### src/rtl/digit_sequencer_if.sv
// Load handshake between a value producer and digit_sequencer.
// A transfer happens on any clock edge where i_load_valid and o_load_ready are both 1.
interface digit_sequencer_if;
  logic        i_load_valid;
  logic [15:0] i_load_value;
  logic        o_load_ready;

  modport master (
    output i_load_valid,
    output i_load_value,
    input  o_load_ready
  );

  modport slave (
    input  i_load_valid,
    input  i_load_value,
    output o_load_ready
  );
endinterface

### src/rtl/digit_sequencer.sv
// Four-digit BCD frame-tick counter with a frame-synchronised load and a registered glyph-digit mux.
// Optional feature: define DIGIT_SEQ_LEADING_BLANK_EN to blank leading zeros on slots 0..2.
module digit_sequencer #(
  parameter int unsigned FRAMES_PER_TICK = 60,
  parameter int unsigned FRAME_LINE      = 480
) (
  input  logic                     i_clk,
  input  logic                     i_rst,
  input  logic [9:0]               i_hpos,
  input  logic [9:0]               i_vpos,
  input  logic                     i_run,
  input  logic                     i_clear,
  digit_sequencer_if.slave         load,
  output logic [3:0]               o_digit,
  output logic [15:0]              o_value,
  output logic                     o_wrap
);

  typedef enum logic [1:0] {
    IDLE,
    RUN,
    LOAD_WAIT
  } state_t;

  localparam logic [7:0] TICK_LAST   = 8'(FRAMES_PER_TICK - 1);
  localparam logic [9:0] FRAME_VLINE = 10'(FRAME_LINE);
  localparam logic [3:0] BLANK       = 4'hF;

  state_t      state;
  logic [15:0] shadow;
  logic [7:0]  frame_cnt;
  logic        load_ready;
  logic        frame_pulse;
  logic        load_fire;
  logic [3:0]  slot;
  logic [3:0]  digit_next;

  function automatic logic [15:0] clamp_bcd(input logic [15:0] v);
    logic [15:0] r;
    r = v;
    for (int i = 0; i < 4; i++) begin
      if (v[i*4 +: 4] > 4'd9) r[i*4 +: 4] = 4'd9;
    end
    return r;
  endfunction

  // Returns {carry_out, sum}; carry_out is set only when 9999 rolls to 0000.
  function automatic logic [16:0] bcd_inc(input logic [15:0] v);
    logic [15:0] r;
    logic        carry;
    r     = v;
    carry = 1'b1;
    for (int i = 0; i < 4; i++) begin
      if (carry) begin
        if (v[i*4 +: 4] == 4'd9) begin
          r[i*4 +: 4] = 4'd0;
        end else begin
          r[i*4 +: 4] = v[i*4 +: 4] + 4'd1;
          carry       = 1'b0;
        end
      end
    end
    return {carry, r};
  endfunction

  assign frame_pulse       = (i_vpos == FRAME_VLINE) && (i_hpos == 10'd0);
  assign load_fire         = load.i_load_valid && load_ready;
  assign load.o_load_ready = load_ready;

  // Priority: clear, then pending-load apply, then load acceptance / counting.
  // NOTE: every register here is updated with <= so all branches read the pre-edge state.
  always_ff @(posedge i_clk or posedge i_rst) begin
    if (i_rst) begin
      state      <= IDLE;
      o_value    <= 16'h0000;
      shadow     <= 16'h0000;
      frame_cnt  <= 8'd0;
      o_wrap     <= 1'b0;
      load_ready <= 1'b1;
    end else begin
      o_wrap <= 1'b0;
      if (i_clear) begin
        o_value    <= 16'h0000;
        frame_cnt  <= 8'd0;
        state      <= i_run ? RUN : IDLE;
        load_ready <= 1'b1;
      end else if (state == LOAD_WAIT) begin
        // Acceptance always moved us here on an earlier edge, so this pulse is strictly later.
        if (frame_pulse) begin
          o_value    <= shadow;
          frame_cnt  <= 8'd0;
          state      <= i_run ? RUN : IDLE;
          load_ready <= 1'b1;
        end
      end else begin
        if (load_fire) begin
          shadow     <= clamp_bcd(load.i_load_value);
          state      <= LOAD_WAIT;
          load_ready <= 1'b0;
        end else begin
          state <= i_run ? RUN : IDLE;
        end
        if (state == RUN && frame_pulse) begin
          if (frame_cnt == TICK_LAST) begin
            frame_cnt         <= 8'd0;
            {o_wrap, o_value} <= bcd_inc(o_value);
          end else begin
            frame_cnt <= frame_cnt + 8'd1;
          end
        end
      end
    end
  end

  assign slot = i_hpos[7:4];

  // NOTE: digit_next gets a default before the case so no latch is inferred.
  always_comb begin
    digit_next = BLANK;
    case (slot)
      4'd0:    digit_next = o_value[15:12];
      4'd1:    digit_next = o_value[11:8];
      4'd2:    digit_next = o_value[7:4];
      4'd3:    digit_next = o_value[3:0];
      default: digit_next = BLANK;
    endcase
`ifdef DIGIT_SEQ_LEADING_BLANK_EN
    if ((slot == 4'd0) && (o_value[15:12] == 4'd0)) digit_next = BLANK;
    if ((slot == 4'd1) && (o_value[15:8]  == 8'd0)) digit_next = BLANK;
    if ((slot == 4'd2) && (o_value[15:4]  == 12'd0)) digit_next = BLANK;
`endif
  end

  always_ff @(posedge i_clk or posedge i_rst) begin
    if (i_rst) begin
      o_digit <= BLANK;
    end else begin
      o_digit <= digit_next;
    end
  end

endmodule

### src/flat_wrapper.sv
// flat-port wrapper written by rule: the top's interface ports become plain ports
module digit_sequencer_flat 
#(
  parameter int unsigned FRAMES_PER_TICK = 60,
  parameter int unsigned FRAME_LINE      = 480
)
  (i_clk, i_rst, i_hpos, i_vpos, i_run, i_clear, o_digit, o_value, o_wrap, load_i_load_valid, load_i_load_value, load_o_load_ready);
  digit_sequencer_if load_i ();
  input  logic i_clk;
  input  logic i_rst;
  input  logic [9:0] i_hpos;
  input  logic [9:0] i_vpos;
  input  logic i_run;
  input  logic i_clear;
  output logic [3:0] o_digit;
  output logic [15:0] o_value;
  output logic o_wrap;
  input wire logic [$bits(load_i.i_load_valid)-1:0] load_i_load_valid;
  input wire logic [$bits(load_i.i_load_value)-1:0] load_i_load_value;
  output wire logic [$bits(load_i.o_load_ready)-1:0] load_o_load_ready;
  assign load_i.i_load_valid = load_i_load_valid;
  assign load_i.i_load_value = load_i_load_value;
  assign load_o_load_ready = load_i.o_load_ready;
  digit_sequencer #(.FRAMES_PER_TICK(FRAMES_PER_TICK), .FRAME_LINE(FRAME_LINE)) u_core (.i_clk(i_clk), .i_rst(i_rst), .i_hpos(i_hpos), .i_vpos(i_vpos), .i_run(i_run), .i_clear(i_clear), .load(load_i), .o_digit(o_digit), .o_value(o_value), .o_wrap(o_wrap));
endmodule
### config.mk
export PLATFORM = asap7
export DESIGN_NAME = digit_sequencer_flat
export DESIGN_NICKNAME = d
export VERILOG_FILES = /design/src/rtl/digit_sequencer_if.sv /design/src/rtl/digit_sequencer.sv /design/src/flat_wrapper.sv
export SDC_FILE = /design/constraint.sdc
export NUM_CORES = 1
export LEC_CHECK = 0
export ABC_AREA = 1
export BUFFER_PORTS_ARGS = -buffer_cell BUFx2_ASAP7_75t_R
export CORE_MARGIN = 1
export CORE_UTILIZATION = 55
export CORNER = WC
export CTS_CLUSTER_SIZE = 12
export DETAILED_ROUTE_END_ITERATION = 6
export MAX_ROUTING_LAYER = M5
export PLACE_DENSITY = 0.79
export SYNTH_ARGS = -nofsm -noshare
export SYNTH_HDL_FRONTEND = slang
export SYNTH_SLANG_ARGS = --single-unit
### constraint.sdc
# times in ps, capacitances in fF
create_clock -name i_clk -period 700 [get_ports i_clk]
set_input_delay 70 -clock i_clk [delete_from_list [all_inputs] [get_ports i_clk]]
set_output_delay 70 -clock i_clk [all_outputs]
set_load 0.5 [all_outputs]
==> summary.txt, run 1 <==
Status - completed
Setup TNS - 0 ps
H-Tree Depth - 2
PortBufs - 62
Worst hold path type - in -> async
Clock skew - 10.5 ps
Crit start category - flip-flop
CP Max Fanout - 13
Mapped Cells - 369
Final hold vios - 0
Sequential area share after synthesis - 36.3%
Fraction of synthesized cell area in xor and xnor cells - 3.84%
Die footprint - 133 um^2
Crit Path Category - reg -> reg
Worst-case clock buffer depth - 2
Max Freq - 1730 MHz
Largest family of logic cells by synthesized area - simple AND/OR/NAND/NOR gates
Vias in the first global route - 3411
Post-cts resize count - 0
Gp weighted congestion - 0.634
Area share of the largest cell type after synthesis - 36.3%
Slew @ Worst Pin - 212 ps
Worst-Skew Late Latency - 86 ps
First-pass GRT wire length - 1.57 mm
Clock slew at reported path FFs - 69 ps
NumNets Final - 523
DRT iter0 DRCs - 46
Worst Path Arrival - 639 ps
Post-Syn Area - 50.1 um^2
Avg Inst Size Synth - 0.136 um^2
Grt total ovfl - 0
Worst Path Required - 760 ps
Top-Level Pins - 63
Vert. Die Dim - 11.5 um
Drt via density - 6.39
Die X - 11.5 um
Setup violators final - 0
Tmin final - 579 ps
Fraction of layout cells with a size suffix above 1 - 32.5%
Crit share post-route - 82.7%
YS warnings - 1
Count leader, synth - DFFASRHQNx1
Hpwl dp - 781 um
# clock sinks - 48
Max-slew headroom - 33.6%
Top FF cell, synth - DFFASRHQNx1
Top cells by area, synth - DFFASRHQNx1 36%, NAND3x1 6.4%, OAI21x1 5.8%, NAND2x2 4.9%, AO21x1 4.7%
Synth Register Bits - 48
Final Instance Count excl. Fillers - 553
CP max-delay cell - DFFASRHQNx1
Complex-gate fraction of the synthesized area - 16.7%
Buf/Inv on CP - 3
Worst setup startpoint - u_core.state[1]
Leakage - 569 nW
CTS root buf - BUFx2
Final antenna-violating net count - 0
Largest net degree at the start of global routing - 28
Area leader, netlist - DFFASRHQNx1
P&R area growth vs syn - 16.7%
Num CTS Buffers - 5
RSZ-0062 raised after global routing - no
Netlist cell types - 35
Reg2reg start - u_core.state[1]
Inserted Diodes - 0
Maximum capacitance violations - 0
Post-synth ARST share - 100%
CP Cell Sequence - INVx1 -> AND3x1 -> INVx8 -> AOI21x1 -> OAI21x1 -> BUFx2 -> AND2x2 -> NOR2x1
Simple-Gate Fraction of Synth Area - 32.7%
DR pass1 iterations - 4
CTS tree - done
Drt total wl - 960 um
Worst Setup End Kind - flip-flop
DRC viols - 0
Adder-cell area share of the yosys netlist - 0%
Core area - 89.8 um^2
Top delay family on crit path - simple AND/OR/NAND/NOR gates
Row count - 35
Peak VDD IR - 0.00115 V
Vias - 3533
Total GRT Usage - 11.7%
Synth cell count leaders - 48 x DFFASRHQNx1, 47 x INVx1, 27 x AO21x1, 26 x NOR2x1, 25 x OAI21x1
Initial Util - 55.8%
Pins over their slew limit - 0
Slowest stage delay, CP - 113 ps
Drt wl/cell - 1.74 um
PD cells - 3560 nW/um^2
Inst Count DP - 543
==> metal layers <==
| metal | vias up | routed length, um | global-route usage (%) | share of wire [%] |
|---|---|---|---|---|
| M2 | 1914 | 357 | 20.4 | 37 |
| M4 | 40 | 81 | 2.00 | 8.4 |
| M5 | 0 | 27 | 2.32 | 2.8 |
| M6 | 0 | 0 | - | 0 |
| M1 | 1374 | - | - | - |
| M7 | - | 0 | - | 0 |
| M3 | 205 | 493 | 19.0 | 51 |
==> logic make-up after synthesis <==
| family | after synthesis |
|---|---|
| AOI/OAI and AO/OA | 75 |
| xor gates and xnor gates | 12 |
| buffers and inverters | 81 |
| DFF | 48 |
| other | 1 |
| and+or+nand+nor | 152 |
==> cell usage in the layout, fill, tap and decap left out, types with 6 or more instances in the layout <==
cell	netlist	final
NAND3x1	20	20
OAI22x1	6	6
DFFASRHQNx1	48	48
AND4x1	6	6
OAI21x1	25	25
INVx2	20	21
BUFx2	2	73
TIEHIx1	1	48
AND2x2	15	15
OR2x2	6	6
OR3x1	8	8
NAND2x2	17	17
INVx1	47	46
XOR2x2	8	8
NOR2x1	26	26
NAND2x1	24	24
AO21x1	27	27
AND3x1	20	20
==> flip-flops by register name, summed over array words and instances (netlist names) <==
name                      cells
u_core.o_value               16
u_core.frame_cnt              8
u_core.load.o_load_ready      1
u_core.o_wrap                 1
u_core.o_digit                4
u_core.state                  2
u_core.shadow                16
==> area by class of cell <==
cell class | instances | area, um^2
Clock buffer | 7 | 0.714
Clock inverter | 1 | 0.0729
Fill cell | 504 | 31.4
Inverter | 71 | 3.60
Multi-Input combinational cell | 239 | 26.7
Sequential cell | 48 | 18.2
Tap cell | 70 | 2.04
Tie cell | 48 | 2.10
Timing Repair Buffer | 69 | 5.04
==> stage by stage <==
stage	instance area [um^2]	power [mW]	utilization [%]	hold slack (ps)	worst slack, ps
floorplan	52.1	0.156	-	62.6	284
global placement	57.5	0.174	64.0	86.9	152
detailed placement	57.5	0.175	64.0	88.7	138
CTS	58.4	0.208	65.0	5.35	127
global route	58.4	0.216	65.0	2.59	104
finish	58.4	0.208	65.0	4.46	121
==> worst paths after layout <==
path / endpoint / cells past startpoint / slack (ps)
setup / recovery: u_core.frame_cnt[0] / 8 / 121
hold / removal: u_core.o_value[4] / 2 / 4
setup reg to reg: u_core.frame_cnt[0] / 8 / 121
hold reg to reg: u_core.load.o_load_ready / 1 / 87
max in group asynchronous: u_core.o_digit[3] / 3 / 504
min in group i_clk: u_core.load.o_load_ready / 3 / 7
==> power breakdown <==
part / switching [mW] / total, mW / internal (mW) / leakage, nW
Clock: 0.0201 / 0.0339 / 0.0138 / 12.4
Combinational: 0.0503 / 0.0914 / 0.0406 / 453
Sequential: 0.0140 / 0.0825 / 0.0685 / 103
Total: 0.0843 / 0.208 / 0.123 / 569
==> what timing repair did <==
action	4_1_cts	5_1_grt
setup buffers	0	0
hold endpoints to repair	2	0
hold buffers	2	0
No activity file was read; power rests on OpenSTA's default activity.
==> inputs of run 2 (changes only) <==
==> constraint.sdc (replaced) <==
# times in ps, capacitances in fF
create_clock -name i_clk -period 534 [get_ports i_clk]
set_input_delay 53.4 -clock i_clk [delete_from_list [all_inputs] [get_ports i_clk]]
set_output_delay 53.4 -clock i_clk [all_outputs]
set_load 0.5 [all_outputs]
==> run 2 against run 1 <==
  * Clock skew decreased by 0.085 ps
  * Non-clock buffer count increased by 16
  * Cell count increased by 2.9%
  * Highest routed layer unchanged
==> summary.txt, run 2 (synthesis results as in run 1) <==
Design Power - 0.269 mW (was 0.208 mW)
Row count - 35 (unchanged)
Clock slew at reported path FFs - 73 ps (was 69 ps)
Worst Setup End Kind - flip-flop (unchanged)
Crit Path Category - reg -> reg (unchanged)
Fraction of layout cells with a size suffix above 1 - 34.7% (was 32.5%)
Fillers - 498 (was 504)
PortBufs - 62 (unchanged)
DR pass1 iterations - 2 (was 4)
Tmin final - 506 ps (was 579 ps)
Worst hold slack - 1.81 ps (was 4.46 ps)
CP Cell Sequence - INVx1 -> AND3x1 -> INVx8 -> AOI21x1 -> OAI21x1 -> BUFx3 -> NAND2x1 -> OAI21x1 (was INVx1 -> AND3x1 -> INVx8 -> AOI21x1 -> OAI21x1 -> BUFx2 -> AND2x2 -> NOR2x1)
CTS tree - done (unchanged)
Worst Path Arrival - 565 ps (was 639 ps)
Gp weighted congestion - 0.609 (was 0.634)
Final Util - 66.6% (was 65.0%)
Vias in the first global route - 3429 (was 3411)
Inserted Diodes - 0 (unchanged)
Hpwl dp - 767 um (was 781 um)
Core area - 89.8 um^2 (unchanged)
Pins over their slew limit - 0 (unchanged)
Slew @ Worst Pin - 247 ps (was 212 ps)
First-pass GRT wire length - 1.59 mm (was 1.57 mm)
M4 routed WL - 96 um (was 81 um)
RSZ-0062 raised after global routing - no (unchanged)
Largest registers - u_core.o_value x16, u_core.shadow x16, u_core.frame_cnt x8 (unchanged)
Post-cts resize count - 0 (unchanged)
PD cells - 4490 nW/um^2 (was 3560 nW/um^2)
Most frequent cells in the layout - 84 x BUFx2, 48 x DFFASRHQNx1, 48 x TIEHIx1 (was 73 x BUFx2, 48 x DFFASRHQNx1, 48 x TIEHIx1)
Crit share post-route - 94.8% (was 82.7%)
Max Freq - 1980 MHz (was 1730 MHz)
Clock skew - 10.4 ps (was 10.5 ps)
P&R area growth vs syn - 19.4% (was 16.7%)
H-Tree Depth - 2 (unchanged)
Total GRT Usage - 11.7% (about the same)
Largest net degree at the start of global routing - 30 (was 28)
Grt total ovfl - 0 (unchanged)
CP dominant cell by count - OAI21x1
Most common cell after layout, fill and taps aside - BUFx2 (unchanged)
Setup TNS - 0 ps (unchanged)
Slowest stage delay, CP - 121 ps (was 113 ps)
Worst Path Required - 593 ps (was 760 ps)
Setup violators final - 0 (unchanged)
Drt via density - 6.27 (was 6.39)
Crit start category - flip-flop (unchanged)
Die footprint - 133 um^2 (unchanged)
CTS root buf - BUFx2 (unchanged)
Initial Util - 55.8% (unchanged)
# clock sinks - 48 (unchanged)
CP Max Fanout - 14 (was 13)
Peak VDD IR - 0.00133 V (was 0.00115 V)
Worst-case clock buffer depth - 2 (unchanged)
Worst-Skew Late Latency - 90 ps (was 86 ps)
Die X - 11.5 um (unchanged)
Vert. Die Dim - 11.5 um (unchanged)
CP max-delay cell - OAI21x1 (was DFFASRHQNx1)
DRT iter0 DRCs - 76 (was 46)
Final hold vios - 0 (unchanged)
Max-slew headroom - 22.7% (was 33.6%)
Uppermost layer routed - M5 (unchanged)
Top-Level Pins - 63 (unchanged)
Worst hold path type - in -> async (unchanged)
Maximum capacitance violations - 0 (unchanged)
DRC viols - 0 (unchanged)
Leakage - 587 nW (was 569 nW)
NumNets Final - 539 (was 523)
Num CTS Buffers - 5 (unchanged)
Vias - 3565 (was 3533)
Final antenna-violating net count - 0 (unchanged)
Routed wl M3 - 475 um (was 493 um)
Drt total wl - 944 um (was 960 um)
M2 wire length - 336 um (was 357 um)
Status - completed (unchanged)
Drt wl/cell - 1.66 um (was 1.74 um)
[run 2: cell count changes in the layout (fill, tap and decap cells not counted), sizes merged]
cell	change
BUF	+14
CKINVDC	+1
INV	+1
[run 2: layout make-up]
class / count / area, um^2 / share of cell area [%]
tie cells: 48 / 2.10 / 3.51
repair buffers: 85 / 6.40 / 10.7
multi-input cells: 239 / 26.7 / 44.6
flip-flops and latches: 48 / 18.2 / 30.4
well taps: 70 / 2.04 / 3.41
clock buffers: 5 / 0.365 / 0.609
clock inverters: 3 / 0.467 / 0.780
inverters: 71 / 3.60 / 6.02
[run 2: path summary, 6_finish.rpt]
check | from | slack (ps) | end | cells after the start
setup / recovery | u_core.state[1] | 28 | u_core.frame_cnt[2] | 8
hold / removal | i_rst | 2 | u_core.o_value[9] | 2
setup reg to reg | u_core.state[1] | 28 | u_core.frame_cnt[2] | 8
hold reg to reg | u_core.load.o_load_ready | 86 | u_core.load.o_load_ready | 1
max in group asynchronous | i_rst | 382 | u_core.state[0] | 3
min in group i_clk | load_i_load_value[11] | 7 | u_core.shadow[10] | 4
[run 2: stage by stage]
step                area (um^2)  setup slack, ps  instances
floorplan                  52.1              118        416
detailed placement         58.1             44.1        549
global route               59.8             12.8        569
global placement           58.1             50.7        549
finish                     59.8             27.9        569
CTS                        59.6             30.5        566
[run 2: power by group]
part / internal (mW) / leakage [nW] / switching (mW)
Combinational: 0.0554 / 475 / 0.0662
Clock: 0.0103 / 8.73 / 0.0289
Sequential: 0.0898 / 103 / 0.0176
Total: 0.155 / 587 / 0.113
[run 2: timing repair]
action	4_1_cts	5_1_grt
hold buffers	9	3
setup buffers	0	0
hold endpoints to repair	7	3
[run 2: routing by layer]
layer,global-route usage (%),vias up
M7,-,-
M3,18.6,230
M2,19.7,1885
M5,2.91,0
M1,-,1406
M6,-,0
M4,2.57,44
[run 2: worst max-delay path, delay by kind of cell (launching register included)]
kind / cells / cell delay, ps
compound gates: 3 / 159
buf+inv: 3 / 134
flops: 1 / 107
simple gates: 2 / 72
==> inputs of run 3 (changes only) <==
==> constraint.sdc (replaced) <==
# times in ps, capacitances in fF
create_clock -name i_clk -period 608 [get_ports i_clk]
set_input_delay 60.8 -clock i_clk [delete_from_list [all_inputs] [get_ports i_clk]]
set_output_delay 60.8 -clock i_clk [all_outputs]
set_load 0.5 [all_outputs]
==> run 3 against run 2 <==
  * Critical path depth fell by 1
  * Non-clock buffer count decreased by 13
  * Critical path type unchanged
  * Fmax is 0.56% higher
  * Largest cell class unchanged
  * Clock-buffer cell count grew 2
==> summary.txt, run 3 (synthesis results as in run 1) <==
Final hold vios - 0 (unchanged)
# clock sinks - 48 (unchanged)
Grt total ovfl - 0 (unchanged)
Drt total wl - 975 um (was 944 um)
Slew @ Worst Pin - 186 ps (was 247 ps)
Maximum capacitance violations - 0 (unchanged)
Worst hold path type - in -> async (unchanged)
Most common cell after layout, fill and taps aside - BUFx2 (unchanged)
Pins over their slew limit - 0 (unchanged)
CTS tree - done (unchanged)
Drt wl/cell - 1.75 um (was 1.66 um)
PD cells - 4040 nW/um^2 (was 4490 nW/um^2)
Buf/Inv on CP - 2 (was 3)
Worst-Skew Late Latency - 87 ps (was 90 ps)
Routed wl M3 - 496 um (was 475 um)
Post-cts resize count - 0 (unchanged)
DR pass1 iterations - 3 (was 2)
PortBufs - 62 (unchanged)
DRT iter0 DRCs - 71 (was 76)
Setup violators final - 0 (unchanged)
Die X - 11.5 um (unchanged)
Reg2reg start - u_core.state[0] (was u_core.state[1])
Busiest grt layer - M2 (unchanged)
Largest net degree at the start of global routing - 26 (was 30)
Clock skew - 10.6 ps (was 10.4 ps)
First-pass GRT wire length - 1.60 mm (was 1.59 mm)
Tmin final - 503 ps (was 506 ps)
Most frequent cells in the layout - 74 x BUFx2, 48 x DFFASRHQNx1, 48 x TIEHIx1 (was 84 x BUFx2, 48 x DFFASRHQNx1, 48 x TIEHIx1)
R2R setup slack - 105 ps (was 28 ps)
Top-Level Pins - 63 (unchanged)
Crit share post-route - 82.8% (was 94.8%)
Final antenna-violating net count - 0 (unchanged)
Cells on worst reg2reg path - 7 (was 8)
Fraction of layout cells with a size suffix above 1 - 32.9% (was 34.7%)
Setup TNS - 0 ps (unchanged)
M4 routed WL - 78 um (was 96 um)
Worst-case clock buffer depth - 2 (unchanged)
RSZ-0062 raised after global routing - no (unchanged)
Worst Path Arrival - 563 ps (was 565 ps)
Clock slew at reported path FFs - 72 ps (was 73 ps)
Drt via density - 6.48 (was 6.27)
NumNets Final - 526 (was 539)
Worst hold slack - 5.05 ps (was 1.81 ps)
Vert. Die Dim - 11.5 um (unchanged)
Crit Path Category - reg -> reg (unchanged)
Vias - 3605 (was 3565)
CP Cell Sequence - INVx1 -> NOR2x1 -> NOR2x2 -> OAI21x1 -> BUFx3 -> NAND3x1 -> NAND2x2 (was INVx1 -> AND3x1 -> INVx8 -> AOI21x1 -> OAI21x1 -> BUFx3 -> NAND2x1 -> OAI21x1)
Initial Util - 55.8% (unchanged)
Max Freq - 1990 MHz (was 1980 MHz)
Gp weighted congestion - 0.642 (was 0.609)
Inserted Diodes - 0 (unchanged)
M4 Use GR - 1.82% (was 2.57%)
M2 wire length - 366 um (was 336 um)
Die footprint - 133 um^2 (unchanged)
Slowest stage delay, CP - 111 ps (was 121 ps)
P&R area growth vs syn - 17.2% (was 19.4%)
Core area - 89.8 um^2 (unchanged)
Worst Setup End Kind - flip-flop (unchanged)
H-Tree Depth - 2 (unchanged)
CP max-delay cell - DFFASRHQNx1 (was OAI21x1)
M2 Usage GRT - 20.9% (was 19.7%)
Peak VDD IR - 0.00137 V (was 0.00133 V)
Max-slew headroom - 41.8% (was 22.7%)
Worst R2R End - u_core.o_value[3] (was u_core.frame_cnt[2])
Status - completed (unchanged)
Total GRT Usage - 11.9% (was 11.7%)
Hpwl dp - 790 um (was 767 um)
Leakage - 575 nW (was 587 nW)
Final Util - 65.3% (was 66.6%)
Num CTS Buffers - 5 (unchanged)
Largest registers - u_core.o_value x16, u_core.shadow x16, u_core.frame_cnt x8 (unchanged)
DRC viols - 0 (unchanged)
CTS root buf - BUFx2 (unchanged)
Row count - 35 (unchanged)
GR Util M3 - 19.0% (was 18.6%)
Crit start category - flip-flop (unchanged)
Worst Path Required - 668 ps (was 593 ps)
Top delay family on crit path - simple AND/OR/NAND/NOR gates (was compound AO/OA/AOI/OAI gates)
CP Max Fanout - 15 (was 14)
Vias in the first global route - 3384 (was 3429)
==> run 3: cell count changes in the layout (fill, tap and decap cells not counted) <==
cell / delta
BUFx6f: -1
BUFx2: -10
INVx3: -2
BUFx5: +1
BUFx3: -2
CKINVDCx5p33: -1
INVx4: +1
BUFx8: +1
==> run 3: through the flow <==
stage	setup slack [ps]	total power [mW]	area [um^2]	instances
floorplan	192	0.180	52.1	416
global placement	127	0.200	57.8	545
detailed placement	119	0.202	57.8	545
CTS	110	0.237	58.7	556
global route	93.1	0.246	58.7	556
finish	105	0.237	58.7	556
==> run 3: what timing repair did <==
| item | in CTS | in global routing |
|---|---|---|
| setup buffers | 0 | 0 |
| hold buffers | 3 | 0 |
| hold endpoints to repair | 2 | 0 |
==> run 3: metal layers <==
layer / up-vias / part of all wire [%]
M2: 1992 / 38
M4: 37 / 8.0
M3: 196 / 51
M5: 0 / 3.6
M7: - / 0
M6: 0 / 0
M1: 1380 / -
==> run 3: area by class of cell <==
cell class | count | area, um^2
sequential | 48 | 18.2
multi-input combinational | 239 | 26.7
timing repair buffer | 72 | 5.39
tap | 70 | 2.04
inverter | 71 | 3.60
clock inverter | 1 | 0.0875
tie | 48 | 2.10
clock buffer | 7 | 0.612
fill | 494 | 31.1
==> run 3: report_power, final <==
part	switching, mW	internal, mW
Clock	0.0239	0.0129
Sequential	0.0158	0.0788
Combinational	0.0574	0.0474
Total	0.0971	0.139
==> run 3: worst max-delay path by stage <==
stage               cells after the start                 from                  end  slack [ps]
CTS                                     9      u_core.state[0]  u_core.frame_cnt[4]         110
floorplan                               9  u_core.frame_cnt[1]   u_core.o_value[10]         192
global placement                        9            i_hpos[6]    u_core.o_value[3]         127
finish                                  7      u_core.state[0]    u_core.o_value[3]         105
detailed placement                      9            i_hpos[6]    u_core.o_value[3]         119
global route                            9      u_core.state[0]  u_core.frame_cnt[4]          93
